===== src/rtl/dtube_pkg.sv =====
//==============================================================================
// Module   : dtube_pkg
// Brief    : Shared digital-tube constants and scan-driver state encoding.
// Revision : 1.0
//==============================================================================
`default_nettype none

package dtube_pkg;

  localparam int         NUM_DIGITS = 6;
  localparam logic [7:0] SEG_OFF    = 8'hFF;
  localparam logic [5:0] DIG_OFF    = 6'h3F;

  typedef enum logic [0:0] {
    ST_IDLE = 1'b0,
    ST_RUN  = 1'b1
  } state_e;

endpackage

`default_nettype wire


===== src/rtl/dtube_scan_if.sv =====
//==============================================================================
// Module   : dtube_scan_if
// Brief    : Static segment codes in, multiplexed segment/digit bus out.
// Revision : 1.0
//==============================================================================
`default_nettype none

interface dtube_scan_if;

  logic       en;
  logic [3:0] brightness;
  logic [7:0] hex0;
  logic [7:0] hex1;
  logic [7:0] hex2;
  logic [7:0] hex3;
  logic [7:0] hex4;
  logic [7:0] hex5;
  logic [7:0] seg_n;
  logic [5:0] dig_n;
  logic       frame_start;

  modport master (
    output en, brightness, hex0, hex1, hex2, hex3, hex4, hex5,
    input  seg_n, dig_n, frame_start
  );

  modport slave (
    input  en, brightness, hex0, hex1, hex2, hex3, hex4, hex5,
    output seg_n, dig_n, frame_start
  );

endinterface

`default_nettype wire


===== src/rtl/dtube_scan.sv =====
//==============================================================================
// Module   : dtube_scan
// Brief    : Six-digit time-multiplexed tube scanner with blanking and PWM.
// Revision : 1.0
//==============================================================================
`default_nettype none

module dtube_scan
  import dtube_pkg::*;
#(
  parameter int BLANK_CYCLES = 4,
  parameter int STEP_CYCLES  = 64
) (
  input  logic         clk,
  input  logic         rst_n,
  dtube_scan_if.slave  bus
);

  localparam int            SLOT        = BLANK_CYCLES + 16 * STEP_CYCLES;
  localparam int            CW          = $clog2(SLOT);
  localparam logic [CW-1:0] C_SLOT_LAST = CW'(SLOT - 1);
  localparam logic [CW-1:0] C_BLANK     = CW'(BLANK_CYCLES);
  localparam logic [CW-1:0] C_STEP      = CW'(STEP_CYCLES);
  localparam logic [2:0]    C_DIG_LAST  = 3'(NUM_DIGITS - 1);

  state_e          r_state, w_state_nxt;
  logic [CW-1:0]   r_slot, w_slot_nxt;
  logic [2:0]      r_digit, w_digit_nxt;
  logic [3:0]      r_bright, w_bright_nxt;
  logic [7:0]      r_shadow [NUM_DIGITS];
  logic [7:0]      w_hex    [NUM_DIGITS];
  logic            w_reload;
  logic [7:0]      r_seg_n, w_seg_nxt;
  logic [5:0]      r_dig_n, w_dig_nxt;
  logic            r_frame, w_frame_nxt;
  logic [CW-1:0]   w_on_end;
  logic            w_on;

  assign w_hex[0] = bus.hex0;
  assign w_hex[1] = bus.hex1;
  assign w_hex[2] = bus.hex2;
  assign w_hex[3] = bus.hex3;
  assign w_hex[4] = bus.hex4;
  assign w_hex[5] = bus.hex5;

  // Outputs are decoded from the next-state counters so the registered
  // outputs line up with slot_cnt/digit on the very same edge.
  always_comb begin
    w_state_nxt  = r_state;
    w_slot_nxt   = r_slot;
    w_digit_nxt  = r_digit;
    w_bright_nxt = r_bright;
    w_reload     = 1'b0;
    w_frame_nxt  = 1'b0;
    w_seg_nxt    = SEG_OFF;
    w_dig_nxt    = DIG_OFF;
    w_on_end     = '0;
    w_on         = 1'b0;

    case (r_state)
      ST_IDLE: begin
        if (bus.en) begin
          w_state_nxt = ST_RUN;
          w_slot_nxt  = '0;
          w_digit_nxt = '0;
          w_reload    = 1'b1;
          w_frame_nxt = 1'b1;
        end
      end
      ST_RUN: begin
        if (!bus.en) begin
          w_state_nxt = ST_IDLE;
          w_slot_nxt  = '0;
          w_digit_nxt = '0;
        end else if (r_slot == C_SLOT_LAST) begin
          w_slot_nxt = '0;
          if (r_digit == C_DIG_LAST) begin
            w_digit_nxt = '0;
            w_reload    = 1'b1;
            w_frame_nxt = 1'b1;
          end else begin
            w_digit_nxt = r_digit + 3'd1;
          end
        end else begin
          w_slot_nxt = r_slot + CW'(1);
        end
      end
      default: w_state_nxt = ST_IDLE;
    endcase

    if (w_state_nxt == ST_RUN && w_slot_nxt == '0)
      w_bright_nxt = bus.brightness;

    // Slot 0 is always blank, so a freshly reloaded shadow is never needed
    // on the reload edge itself.
    w_on_end = C_BLANK + CW'(w_bright_nxt) * C_STEP;
    w_on     = (w_state_nxt == ST_RUN) && (w_slot_nxt >= C_BLANK) && (w_slot_nxt < w_on_end);
    if (w_on) begin
      w_dig_nxt = ~(6'(1) << w_digit_nxt);
      w_seg_nxt = r_shadow[w_digit_nxt];
    end
  end

  always_ff @(posedge clk or negedge rst_n) begin
    if (!rst_n) begin
      r_state  <= ST_IDLE;
      r_slot   <= '0;
      r_digit  <= '0;
      r_bright <= '0;
      r_seg_n  <= SEG_OFF;
      r_dig_n  <= DIG_OFF;
      r_frame  <= 1'b0;
      for (int i = 0; i < NUM_DIGITS; i++) r_shadow[i] <= SEG_OFF;
    end else begin
      r_state  <= w_state_nxt;
      r_slot   <= w_slot_nxt;
      r_digit  <= w_digit_nxt;
      r_bright <= w_bright_nxt;
      r_seg_n  <= w_seg_nxt;
      r_dig_n  <= w_dig_nxt;
      r_frame  <= w_frame_nxt;
      if (w_reload)
        for (int i = 0; i < NUM_DIGITS; i++) r_shadow[i] <= w_hex[i];
    end
  end

  assign bus.seg_n       = r_seg_n;
  assign bus.dig_n       = r_dig_n;
  assign bus.frame_start = r_frame;

endmodule

`default_nettype wire


===== src/flat_wrapper.sv =====
// flat-port wrapper written by rule: the top's interface ports become plain ports
module dtube_scan_flat import dtube_pkg::*;
#(
  parameter int BLANK_CYCLES = 4,
  parameter int STEP_CYCLES  = 64
)
  (clk, rst_n, bus_en, bus_brightness, bus_hex0, bus_hex1, bus_hex2, bus_hex3, bus_hex4, bus_hex5, bus_seg_n, bus_dig_n, bus_frame_start);
  dtube_scan_if bus_i ();
  input  logic clk;
  input  logic rst_n;
  input wire logic [$bits(bus_i.en)-1:0] bus_en;
  input wire logic [$bits(bus_i.brightness)-1:0] bus_brightness;
  input wire logic [$bits(bus_i.hex0)-1:0] bus_hex0;
  input wire logic [$bits(bus_i.hex1)-1:0] bus_hex1;
  input wire logic [$bits(bus_i.hex2)-1:0] bus_hex2;
  input wire logic [$bits(bus_i.hex3)-1:0] bus_hex3;
  input wire logic [$bits(bus_i.hex4)-1:0] bus_hex4;
  input wire logic [$bits(bus_i.hex5)-1:0] bus_hex5;
  output wire logic [$bits(bus_i.seg_n)-1:0] bus_seg_n;
  output wire logic [$bits(bus_i.dig_n)-1:0] bus_dig_n;
  output wire logic [$bits(bus_i.frame_start)-1:0] bus_frame_start;
  assign bus_i.en = bus_en;
  assign bus_i.brightness = bus_brightness;
  assign bus_i.hex0 = bus_hex0;
  assign bus_i.hex1 = bus_hex1;
  assign bus_i.hex2 = bus_hex2;
  assign bus_i.hex3 = bus_hex3;
  assign bus_i.hex4 = bus_hex4;
  assign bus_i.hex5 = bus_hex5;
  assign bus_seg_n = bus_i.seg_n;
  assign bus_dig_n = bus_i.dig_n;
  assign bus_frame_start = bus_i.frame_start;
  dtube_scan #(.BLANK_CYCLES(BLANK_CYCLES), .STEP_CYCLES(STEP_CYCLES)) u_core (.clk(clk), .rst_n(rst_n), .bus(bus_i));
endmodule

===== config.mk =====
export PLATFORM = asap7
export DESIGN_NAME = dtube_scan_flat
export DESIGN_NICKNAME = d
export VERILOG_FILES = /design/src/rtl/dtube_pkg.sv /design/src/rtl/dtube_scan_if.sv /design/src/rtl/dtube_scan.sv /design/src/flat_wrapper.sv
export SDC_FILE = /design/constraint.sdc
export NUM_CORES = 1
export LEC_CHECK = 0
export BUFFER_PORTS_ARGS = -buffer_cell BUFx2_ASAP7_75t_R
export CAP_MARGIN = 20
export CORE_ASPECT_RATIO = 2
export CORE_UTILIZATION = 63
export CORNER = TC
export CTS_BUF_LIST = BUFx8_ASAP7_75t_R
export CTS_CLUSTER_SIZE = 8
export DETAILED_ROUTE_END_ITERATION = 10
export GPL_TIMING_DRIVEN = 0
export HOLD_SLACK_MARGIN = 6.0
export PLACE_DENSITY = 0.85
export SLEW_MARGIN = 15
export SYNTH_ARGS = -nofsm -noshare
export SYNTH_HDL_FRONTEND = slang
export SYNTH_SLANG_ARGS = --single-unit

===== constraint.sdc =====
# times in ps, capacitances in fF
create_clock -name clk -period 1306 [get_ports clk]
set_input_delay 130.6 -clock clk [delete_from_list [all_inputs] [get_ports clk]]
set_output_delay 130.6 -clock clk [all_outputs]
set_load 0.5 [all_outputs]

==> results.py, run 1 <==
metrics = {
    "outcome": {
        "status": "finished clean",
    },
    "critical_path": {
        "crit_required_ps": 1341,
        "r2r_slack_ps": 816,
        "crit_path_max_fanout": 10,
        "critPathMaxStageDelay_ps": 51,
        "cp_slowest_cell": "OR4x1",
        "path_cells": "BUFx2 -> BUFx2 -> INVx1 -> OR4x1 -> OA211x2 -> AO211x2 -> OR4x1 -> BUFx6f -> OR2x2 -> AOI21x1 -> OA21x2 -> OA21x2 -> BUFx6f -> AO221x2",
        "rr_endpoint": "u_core.bus.seg_n[1]",
        "reg2reg_depth": 11,
        "startpoint_type": "input port",
        "worstReg2RegStart": "u_core.r_slot[2]",
        "cp-end-kind": "register",
        "critPathKind": "input port to register",
        "crit_arrival_ps": 539,
    },
    "clock_tree": {
        "h-tree-depth": 3,
        "cts-resized-gates": 0,
        "clock-sinks": 82,
        "cts_setup_buffers": 0,
        "clk_latency_ps": 54,
        "root_buffer": "BUFx8",
        "ctsHoldBuffers": 0,
        "cts_buffers": 9,
        "path_clk_slew_ps": 17,
        "cts_tree": "done",
        "cts_buffer_depth": 2,
    },
    "synthesis": {
        "synth_area_leaders": "DFFASRHQNx1 (51%), AO21x1 (10%), NOR2x1 (7.3%), NAND2x1 (3.2%), OAI21x1 (3.1%)",
        "synthTopCellsByCount": "DFFASRHQNx1 (82), AO21x1 (72), NOR2x1 (51), INVx1 (41), BUFx2 (23)",
        "synth_most_common_cell": "DFFASRHQNx1",
        "ys_seq_elements": 82,
        "synthDistinctLibCells": 36,
        "syn_inst": 407,
        "synth_ff_type": "DFFASRHQNx1",
        "synth.cell_area_um2": 60.97,
        "synth_top_area_share_pct": 50.98,
        "async_reset_ff_share_pct": 100.0,
        "synth.largest_area_cell": "DFFASRHQNx1",
        "avgSynthCellArea_um2": 0.1498,
        "yosysWarnings": 1,
        "synth_seq_area_share_pct": 50.98,
    },
    "sta": {
        "report.final.slew_viol_count": 0,
        "post-route-period-util_pct": 38.62,
        "worstMarginPinSlew_ps": 99.02,
        "skew_ps": 2.985,
        "setup_viol": 0,
        "hold_violations": 0,
        "timing.slew.headroom_pct": 69.06,
        "timing.final.crit_period_ps": 504.3,
        "rsz0062_at_grt": "no",
        "fmax_ghz": 1.983,
        "fin_setup_tns_ps": 0,
    },
    "flow_run": {
        "maxCapViolations": 0,
    },
    "die": {
        "coreArea_um2": 95.18,
        "dieArea_um2": 142.5,
        "die_w_um": 8.956,
        "ios": 70,
        "rows": 51,
        "start_util_pct": 64.06,
        "dieHeight_um": 15.91,
    },
    "power": {
        "power.density_nw_per_um2": 2051,
        "p_leak_uw": 0.05277,
        "peakVddDrop_v": 0.0006075,
    },
    "routing": {
        "vias": 4298,
        "drt_iter0_drc": 105,
        "drtAntennaViolNets": 0,
        "drc": 0,
        "drt_wl_total_um": 1223,
        "dr.pass1.iters": 3,
        "viasPerCell": 6.349,
        "routedWlPerCell_um": 1.806,
    },
    "placed_design": {
        "dp_cells": 661,
        "dp_hpwl_um": 977.3,
        "place_congestion": 0.5992,
        "portBuffers": 69,
    },
    "hold_path": {
        "min_path_type": "register to register",
        "worstHoldStart": "u_core.r_bright[0]",
        "holdPathStages": 2,
        "min_to": "u_core.r_bright[0]",
    },
    "final_layout": {
        "layout-drive-gt1-share_pct": 29.57,
        "final_cells": 677,
        "final_nets": 625,
        "syn2layout_area_growth_pct": 23.91,
        "antenna_cells": 0,
    },
    "global_route": {
        "grt_max_degree": 41,
        "gr-total-overflow": 0,
        "grt_pass1_vias": 4223,
        "grt_pass1_wl_um": 1964,
        "grt_use_total_pct": 11.16,
    },
}
-- report_power, final --
part	leakage, µW	total (µW)	switching [µW]	internal [µW]
logic	0.0356	28.8	14.4	14.3
registers	0.0143	71.0	5.65	65.3
clock network	0.00295	55.1	27.0	28.1
total	0.0528	155	47.1	108
-- stage by stage --
stage	hold WS, ps	setup slack, ps	util, %	total power [µW]	area, µm²
after global routing	72.03	791.9	79.38	158.8	75.55
after floorplan	67.90	801.8	-	92.11	64.52
final	69.96	801.7	79.38	154.9	75.55
after CTS	69.81	805.8	79.38	154.9	75.55
after global placement	70.20	750.9	76.19	99.49	72.52
after detailed placement	69.75	749.8	77.02	100.7	73.31
-- per-layer routing --
layer | wire length, µm | GRT usage [%] | vias to the layer above
M1 | - | - | 1619
M2 | 335 | 19.23 | 2338
M3 | 741 | 27.36 | 281
M4 | 85 | 2.270 | 60
M5 | 61 | 4.691 | 0
M6 | 0 | 0 | 0
M7 | 0 | 0 | -
-- cells by family after synthesis --
kind of cell | synth area share [%]
adders and majority gates | 0.2152
DFF | 50.98
and+or+nand+nor | 17.55
other | 0.07174
xor gates and xnor gates | 1.841
AOI/OAI and AO/OA | 22.36
buffers and inverters | 6.982
-- flip-flops by register name, indices dropped and copies added, names as in the netlist --
signal and cells:
u_core.r_shadow 48, u_core.bus.dig_n 6, u_core.r_state 1, u_core.r_slot 11, u_core.bus.frame_start 1, u_core.r_digit 3
u_core.r_bright 4, u_core.bus.seg_n 8
-- cell usage in the layout, fill, tap and decap left out, types with 2 or more instances in the layout --
cell	instances
AO221x2	8
NOR2x1	51
BUFx6f	4
OR5x1	2
OA211x2	10
OAI21x1	16
BUFx8	10
AO211x2	2
OA22x2	3
AND2x2	5
NAND2x1	22
INVx1	41
INVx5	2
TIEHIx1	82
AO21x1	72
AND4x1	2
OR4x1	7
AOI21x1	2
AO32x1	4
DFFASRHQNx1	82
BUFx2	91
OA21x2	9
INVx3	4
OR2x2	5
AND3x1	10
OR3x2	3
XNOR2x2	4
OR3x1	6
XOR2x2	3
-- final cells by class --
cell class                 count  area, µm²
clock inverter                 6     0.4957
inverter                      41      1.793
buffer                        29      2.464
tie                           82      3.587
tap                          102      2.974
clock buffer                  10      1.750
fill                         502      19.62
sequential                    82      31.08
timing repair buffer          71      5.817
multi-input combinational    254      25.59
-- how the worst max path moves through the flow --
stage	startpoint	to	slack, ps
finish	bus_en	u_core.bus.seg_n[6]	802
global route	bus_en	u_core.bus.seg_n[4]	792
CTS	bus_en	u_core.bus.seg_n[4]	806
detailed placement	bus_en	u_core.bus.seg_n[4]	750
global placement	bus_en	u_core.bus.seg_n[6]	751
floorplan	bus_en	u_core.bus.seg_n[0]	802
-- critical path, delay by kind of cell --
family	cells	cell delay, ps
buf+inv	5	124
compound gates	6	160
simple gates	3	119
Note: power is estimated with default switching activity, not from simulation.
==> inputs of run 2 (changes only) <==
--- a/config.mk
+++ b/config.mk
@@ -8,14 +8,14 @@
 export BUFFER_PORTS_ARGS = -buffer_cell BUFx2_ASAP7_75t_R
 export CAP_MARGIN = 20
 export CORE_ASPECT_RATIO = 2
-export CORE_UTILIZATION = 63
+export CORE_UTILIZATION = 53
 export CORNER = TC
 export CTS_BUF_LIST = BUFx8_ASAP7_75t_R
 export CTS_CLUSTER_SIZE = 8
 export DETAILED_ROUTE_END_ITERATION = 10
 export GPL_TIMING_DRIVEN = 0
 export HOLD_SLACK_MARGIN = 6.0
-export PLACE_DENSITY = 0.85
+export PLACE_DENSITY = 0.76
 export SLEW_MARGIN = 15
 export SYNTH_ARGS = -nofsm -noshare
 export SYNTH_HDL_FRONTEND = slang
==> constraint.sdc (replaced) <==
# times in ps, capacitances in fF
create_clock -name clk -period 405 [get_ports clk]
set_input_delay 40.5 -clock clk [delete_from_list [all_inputs] [get_ports clk]]
set_output_delay 40.5 -clock clk [all_outputs]
set_load 0.5 [all_outputs]
==> results.py, run 2 (synthesized netlist as in run 1, its figures left out) <==
metrics = {
    "outcome": {
        "status": "finished with violations",
        "violations": "setup timing",
    },
    "critical_path": {
        "critPathMaxStageDelay_ps": 61,
        "critPathKind": "register to register",
        "rr_endpoint": "u_core.bus.seg_n[6]",
        "crit_arrival_ps": 503,
        "r2r_slack_ps": -63,
        "critPathLaunch": "u_core.r_slot[1]",
        "crit_path_max_fanout": 7,
        "worstReg2RegStart": "u_core.r_slot[1]",
        "path_cells": "BUFx6f -> OR5x1 -> OR4x1 -> XNOR2x2 -> OA211x2 -> OR4x1 -> BUFx6f -> OR2x2 -> AOI21x1 -> OA21x2 -> OA21x2 -> BUFx6f -> AO221x2",
        "cp-end-kind": "register",
        "cp_slowest_cell": "DFFASRHQNx1",
        "startpoint_type": "register",
        "crit_path_end": "u_core.bus.seg_n[6]",
        "reg2reg_depth": 13,
        "crit_required_ps": 440,
        "cp_common_cell": "BUFx6f",
    },
    "routing": {
        "viasPerCell": 6.063,
        "drc": 0,
        "drt_iter0_drc": 75,
        "vias": 4438,
        "routedWlPerCell_um": 1.713,
        "drtAntennaViolNets": 0,
        "drt_wl_total_um": 1254,
        "dr.pass1.iters": 4,
    },
    "sta": {
        "timing.slew.headroom_pct": 76.26,
        "hold_violations": 0,
        "setup_viol": 14,
        "report.final.slew_viol_count": 0,
        "skew_ps": 3.389,
        "timing.final.crit_period_ps": 468.4,
        "setup_ws_ps": -63.45,
        "fmax_ghz": 2.135,
        "worstMarginPinSlew_ps": 75.97,
        "timing.hold.ws_ps": 6.644,
        "rsz0062_at_grt": "yes",
        "post-route-period-util_pct": 115.7,
    },
    "global_route": {
        "grt_use_total_pct": 9.736,
        "grt_max_degree": 42,
        "gr-total-overflow": 0,
        "grt_pass1_wl_um": 2034,
        "grt_pass1_vias": 4243,
    },
    "final_layout": {
        "syn2layout_area_growth_pct": 30.65,
        "final_nets": 674,
        "regMostFlops": "u_core.r_shadow",
        "final_cell_mix": "BUFx2 (111), DFFASRHQNx1 (82), TIEHIx1 (82), AO21x1 (72), NOR2x1 (51)",
        "layout-drive-gt1-share_pct": 34.89,
        "layout_commonest_cell": "BUFx2",
        "fill_cells": 615,
        "antenna_cells": 0,
        "final_cells": 732,
        "final_cell_area_um2": 79.67,
        "largest_reg_flops": 48,
    },
    "clock_tree": {
        "cts_buffer_depth": 2,
        "root_buffer": "BUFx8",
        "cts_tree": "done",
        "clk_latency_ps": 54,
        "cts_buffers": 9,
        "path_clk_slew_ps": 16,
        "h-tree-depth": 3,
        "clock-sinks": 82,
    },
    "die": {
        "dieArea_um2": 164.5,
        "dieHeight_um": 17.17,
        "start_util_pct": 54.70,
        "ios": 70,
        "die_w_um": 9.584,
        "rows": 55,
        "coreArea_um2": 111.5,
    },
    "power": {
        "power.density_nw_per_um2": 6105,
        "peakVddDrop_v": 0.002082,
        "p_leak_uw": 0.05936,
    },
    "placed_design": {
        "preCtsSetupSlack_ps": -79.39,
        "portBuffers": 69,
        "post_dp_cell_area_um2": 73.66,
        "dp_cells": 669,
        "place_congestion": 0.5862,
        "dp_hpwl_um": 949.5,
    },
    "hold_path": {
        "min_path_type": "input port to register",
    },
    "flow_run": {
        "maxCapViolations": 0,
    },
}
## run 2: cell count changes in the layout (fill, tap and decap cells not counted), moves of 2 or more
cell	change
BUFx2	+20
BUFx3	+28
BUFx6f	+2
INVx2	+3
INVx3	-3
INVx5	-2
## run 2: power by group
part	internal [µW]	total, µW	switching (µW)
registers	211	229	18.1
logic	52.3	100	47.7
clock network	78.7	157	78.5
total	342	486	144
## run 2: through the flow
stage | total power, µW | setup TNS [ps] | utilization (%)
after floorplan | 296.9 | -621.9 | -
final | 486.3 | -842.8 | 71.47
after detailed placement | 324.8 | -951.2 | 66.08
after global placement | 321.1 | -921.8 | 65.27
after CTS | 484.2 | -768.9 | 69.93
after global routing | 500.6 | -937.4 | 71.47
## run 2: worst min path at each step
stage / start / to / depth (start not counted)
3_3_place_gp: bus_en / u_core.r_state / 1
6_report: bus_hex5[7] / u_core.r_shadow[7] / 2
4_1_cts: bus_hex2[2] / u_core.r_shadow[26] / 2
5_1_grt: bus_hex4[5] / u_core.r_shadow[13] / 2
3_5_place_dp: rst_n / u_core.r_bright[1] / 1
2_1_floorplan: rst_n / u_core.bus.dig_n[0] / 0
## run 2: repair_timing
item                                    in CTS  in global routing
gates resized for setup                      5                  3
hold buffers                                10                 12
endpoints found under the hold margin       11                 12
cloned                                       1                  0
setup buffers                               18                  9
endpoints found under the setup margin      14                 43
pin swaps                                   10                 10
## run 2: metal layers
metal / vias up / wire, µm / global-route usage, %
M7: - / 0 / 0
M6: 0 / 0 / 0
M5: 0 / 58 / 3.527
M4: 60 / 89 / 2.526
M3: 254 / 739 / 22.42
M2: 2409 / 366 / 18.49
M1: 1715 / - / -
## run 2: critical path, delay by kind of cell, from the launching register on
kind                      cells  cell delay [ps]
buffers and inverters         3               70
xor gates and xnor gates      1               30
AOI/OAI and AO/OA             5              119
and+or+nand+nor               4              167
DFF                           1               61
## run 2: final cells by class
class / count / area [µm²] / area share (%)
Multi-Input combinational cell: 254 / 25.65 / 32.19
Inverter: 41 / 1.793 / 2.251
Buffer: 28 / 2.377 / 2.983
Sequential cell: 82 / 31.08 / 39.02
Clock inverter: 5 / 0.2916 / 0.3660
Tap cell: 110 / 3.208 / 4.026
Tie cell: 82 / 3.587 / 4.502
Clock buffer: 9 / 1.575 / 1.977
Timing Repair Buffer: 121 / 10.10 / 12.68
==> inputs of run 3 (changes only) <==
--- a/config.mk
+++ b/config.mk
@@ -16,6 +16,7 @@
 export GPL_TIMING_DRIVEN = 0
 export HOLD_SLACK_MARGIN = 6.0
 export PLACE_DENSITY = 0.76
+export SETUP_SLACK_MARGIN = 50.0
 export SLEW_MARGIN = 15
 export SYNTH_ARGS = -nofsm -noshare
 export SYNTH_HDL_FRONTEND = slang
==> results.py, run 3 (synthesized netlist as in run 1, its figures left out) <==
metrics = {
    "sta": {
        "report.final.slew_viol_count": 0,
        "setup_viol": 14,
        "post-route-period-util_pct": 115.6,
        "worstMarginPinSlew_ps": 77.68,
        "fin_setup_tns_ps": -792.0,
        "fmax_ghz": 2.135,
        "rsz0062_at_grt": "yes",
        "timing.slew.headroom_pct": 75.72,
        "skew_ps": 3.270,
        "setup_ws_ps": -63.35,
        "timing.final.crit_period_ps": 468.4,
        "hold_violations": 0,
    },
    "placed_design": {
        "portBuffers": 69,
        "place_congestion": 0.5899,
        "dp_hpwl_um": 966.6,
        "preCtsSetupSlack_ps": -82.34,
    },
    "final_layout": {
        "antenna_cells": 0,
        "layout_commonest_cell": "BUFx2",
        "final_cell_mix": "BUFx2 (121), DFFASRHQNx1 (82), TIEHIx1 (82), AO21x1 (72), NOR2x1 (51)",
        "syn2layout_area_growth_pct": 33.12,
        "layout-drive-gt1-share_pct": 36.42,
        "largest_reg_flops": 48,
        "final_nets": 687,
        "regMostFlops": "u_core.r_shadow",
    },
    "routing": {
        "viasPerCell": 6.059,
        "drc": 0,
        "routedWlPerCell_um": 1.735,
        "drtAntennaViolNets": 0,
        "drt_wl_total_um": 1296,
        "dr.pass1.iters": 4,
        "drt_iter0_drc": 89,
        "vias": 4526,
    },
    "global_route": {
        "grt_pass1_wl_um": 2098,
        "gr-total-overflow": 0,
        "grt_use_total_pct": 10.00,
        "grt_max_degree": 35,
        "grt_pass1_vias": 4491,
    },
    "outcome": {
        "violations": "setup timing",
        "status": "finished with violations",
    },
    "critical_path": {
        "crit_path_max_fanout": 5,
        "crit_arrival_ps": 504,
        "startpoint_type": "register",
        "cp-end-kind": "register",
        "crit_required_ps": 441,
        "reg2reg_depth": 14,
        "critPathKind": "register to register",
    },
    "power": {
        "p_leak_uw": 0.06071,
        "peakVddDrop_v": 0.001904,
        "power.density_nw_per_um2": 6239,
    },
    "clock_tree": {
        "root_buffer": "BUFx8",
        "cts_buffer_depth": 2,
        "cts_buffers": 9,
        "clock-sinks": 82,
        "clk_latency_ps": 54,
        "path_clk_slew_ps": 17,
        "cts_tree": "done",
        "h-tree-depth": 3,
    },
    "die": {
        "start_util_pct": 54.70,
        "dieArea_um2": 164.5,
        "rows": 55,
        "coreArea_um2": 111.5,
        "die_w_um": 9.584,
        "dieHeight_um": 17.17,
        "ios": 70,
    },
    "flow_run": {
        "maxCapViolations": 0,
    },
    "hold_path": {
        "holdPathStages": 2,
        "min_path_type": "input port to register",
    },
}
run 3: cell count changes in the layout (fill, tap and decap cells not counted):
| cell | before | now |
|---|---|---|
| BUFx16f | 0 | 1 |
| INVx2 | 3 | 1 |
| BUFx8 | 9 | 10 |
| BUFx4f | 0 | 7 |
| INVx3 | 1 | 2 |
| INVx4 | 0 | 2 |
| BUFx2 | 111 | 121 |
| BUFx3 | 29 | 23 |
| BUFx24 | 2 | 1 |
| BUFx6f | 6 | 8 |
run 3: area by class of cell:
cell class	instances	area, µm²
Sequential cell	82	31.08
Fill cell	574	30.30
Multi-Input combinational cell	254	25.65
Timing Repair Buffer	133	10.79
Tie cell	82	3.587
Tap cell	110	3.208
Buffer	29	2.887
Inverter	41	1.808
Clock buffer	10	1.750
Clock inverter	6	0.4082
run 3: stage by stage:
stage | util, % | instances | total power (µW) | cell area (µm²) | hold WS [ps]
after floorplan | - | 488 | 297.0 | 64.53 | 13.83
after global placement | 65.28 | 667 | 321.2 | 72.77 | 47.50
after detailed placement | 65.99 | 669 | 324.6 | 73.56 | 47.74
after CTS | 71.60 | 733 | 503.1 | 79.81 | 6.002
after global routing | 72.82 | 747 | 520.9 | 81.17 | 6.090
final | 72.82 | 747 | 506.4 | 81.17 | 6.382
run 3: worst max-delay path, cell delays in order (launching register included):
cell and delay, ps:
DFFASRHQNx1 60, BUFx6f 22, BUFx4f 19, OR2x2 28, OR4x1 47, OA211x2 43
AO211x2 26, OR4x1 41, BUFx6f 22, OR2x2 25, AOI21x1 13, OA21x2 23
OA21x2 31, BUFx6f 24, AO221x2 22
run 3: timing repair:
action	4_1_cts	5_1_grt
pin swaps	9	5
hold buffers	31	10
endpoints found under the hold margin	45	10
endpoints found under the setup margin	50	68
gates cloned	1	0
resized for setup	14	12
setup buffers	16	4
run 3: path summary, 6_finish.rpt:
path / from / end / slack [ps]
max in group asynchronous: rst_n / u_core.r_shadow[6] / 287
max: u_core.r_slot[0] / u_core.bus.seg_n[6] / -63
max reg2reg: u_core.r_slot[0] / u_core.bus.seg_n[6] / -63
min in group asynchronous: rst_n / u_core.r_bright[2] / 11
min: bus_hex5[2] / u_core.r_shadow[2] / 6
min reg2reg: u_core.r_bright[0] / u_core.r_bright[0] / 71
run 3: metal layers:
layer  track usage, %  routed length (µm)  vias up
M1                  -                   -     1743
M2              17.93                 369     2453
M3              23.61                 778      268
M4              2.628                  86       62
M5              3.921                  61        0
M6                  0                   0        0
M7                  0                   0        -
run 3: where the power goes:
part | switching [µW] | leakage (µW) | internal (µW) | total, µW
sequential | 18.0 | 0.0143 | 211 | 229
clock | 84.7 | 0.00280 | 88.9 | 174
combinational | 49.0 | 0.0437 | 55.0 | 104
total | 152 | 0.0607 | 355 | 506
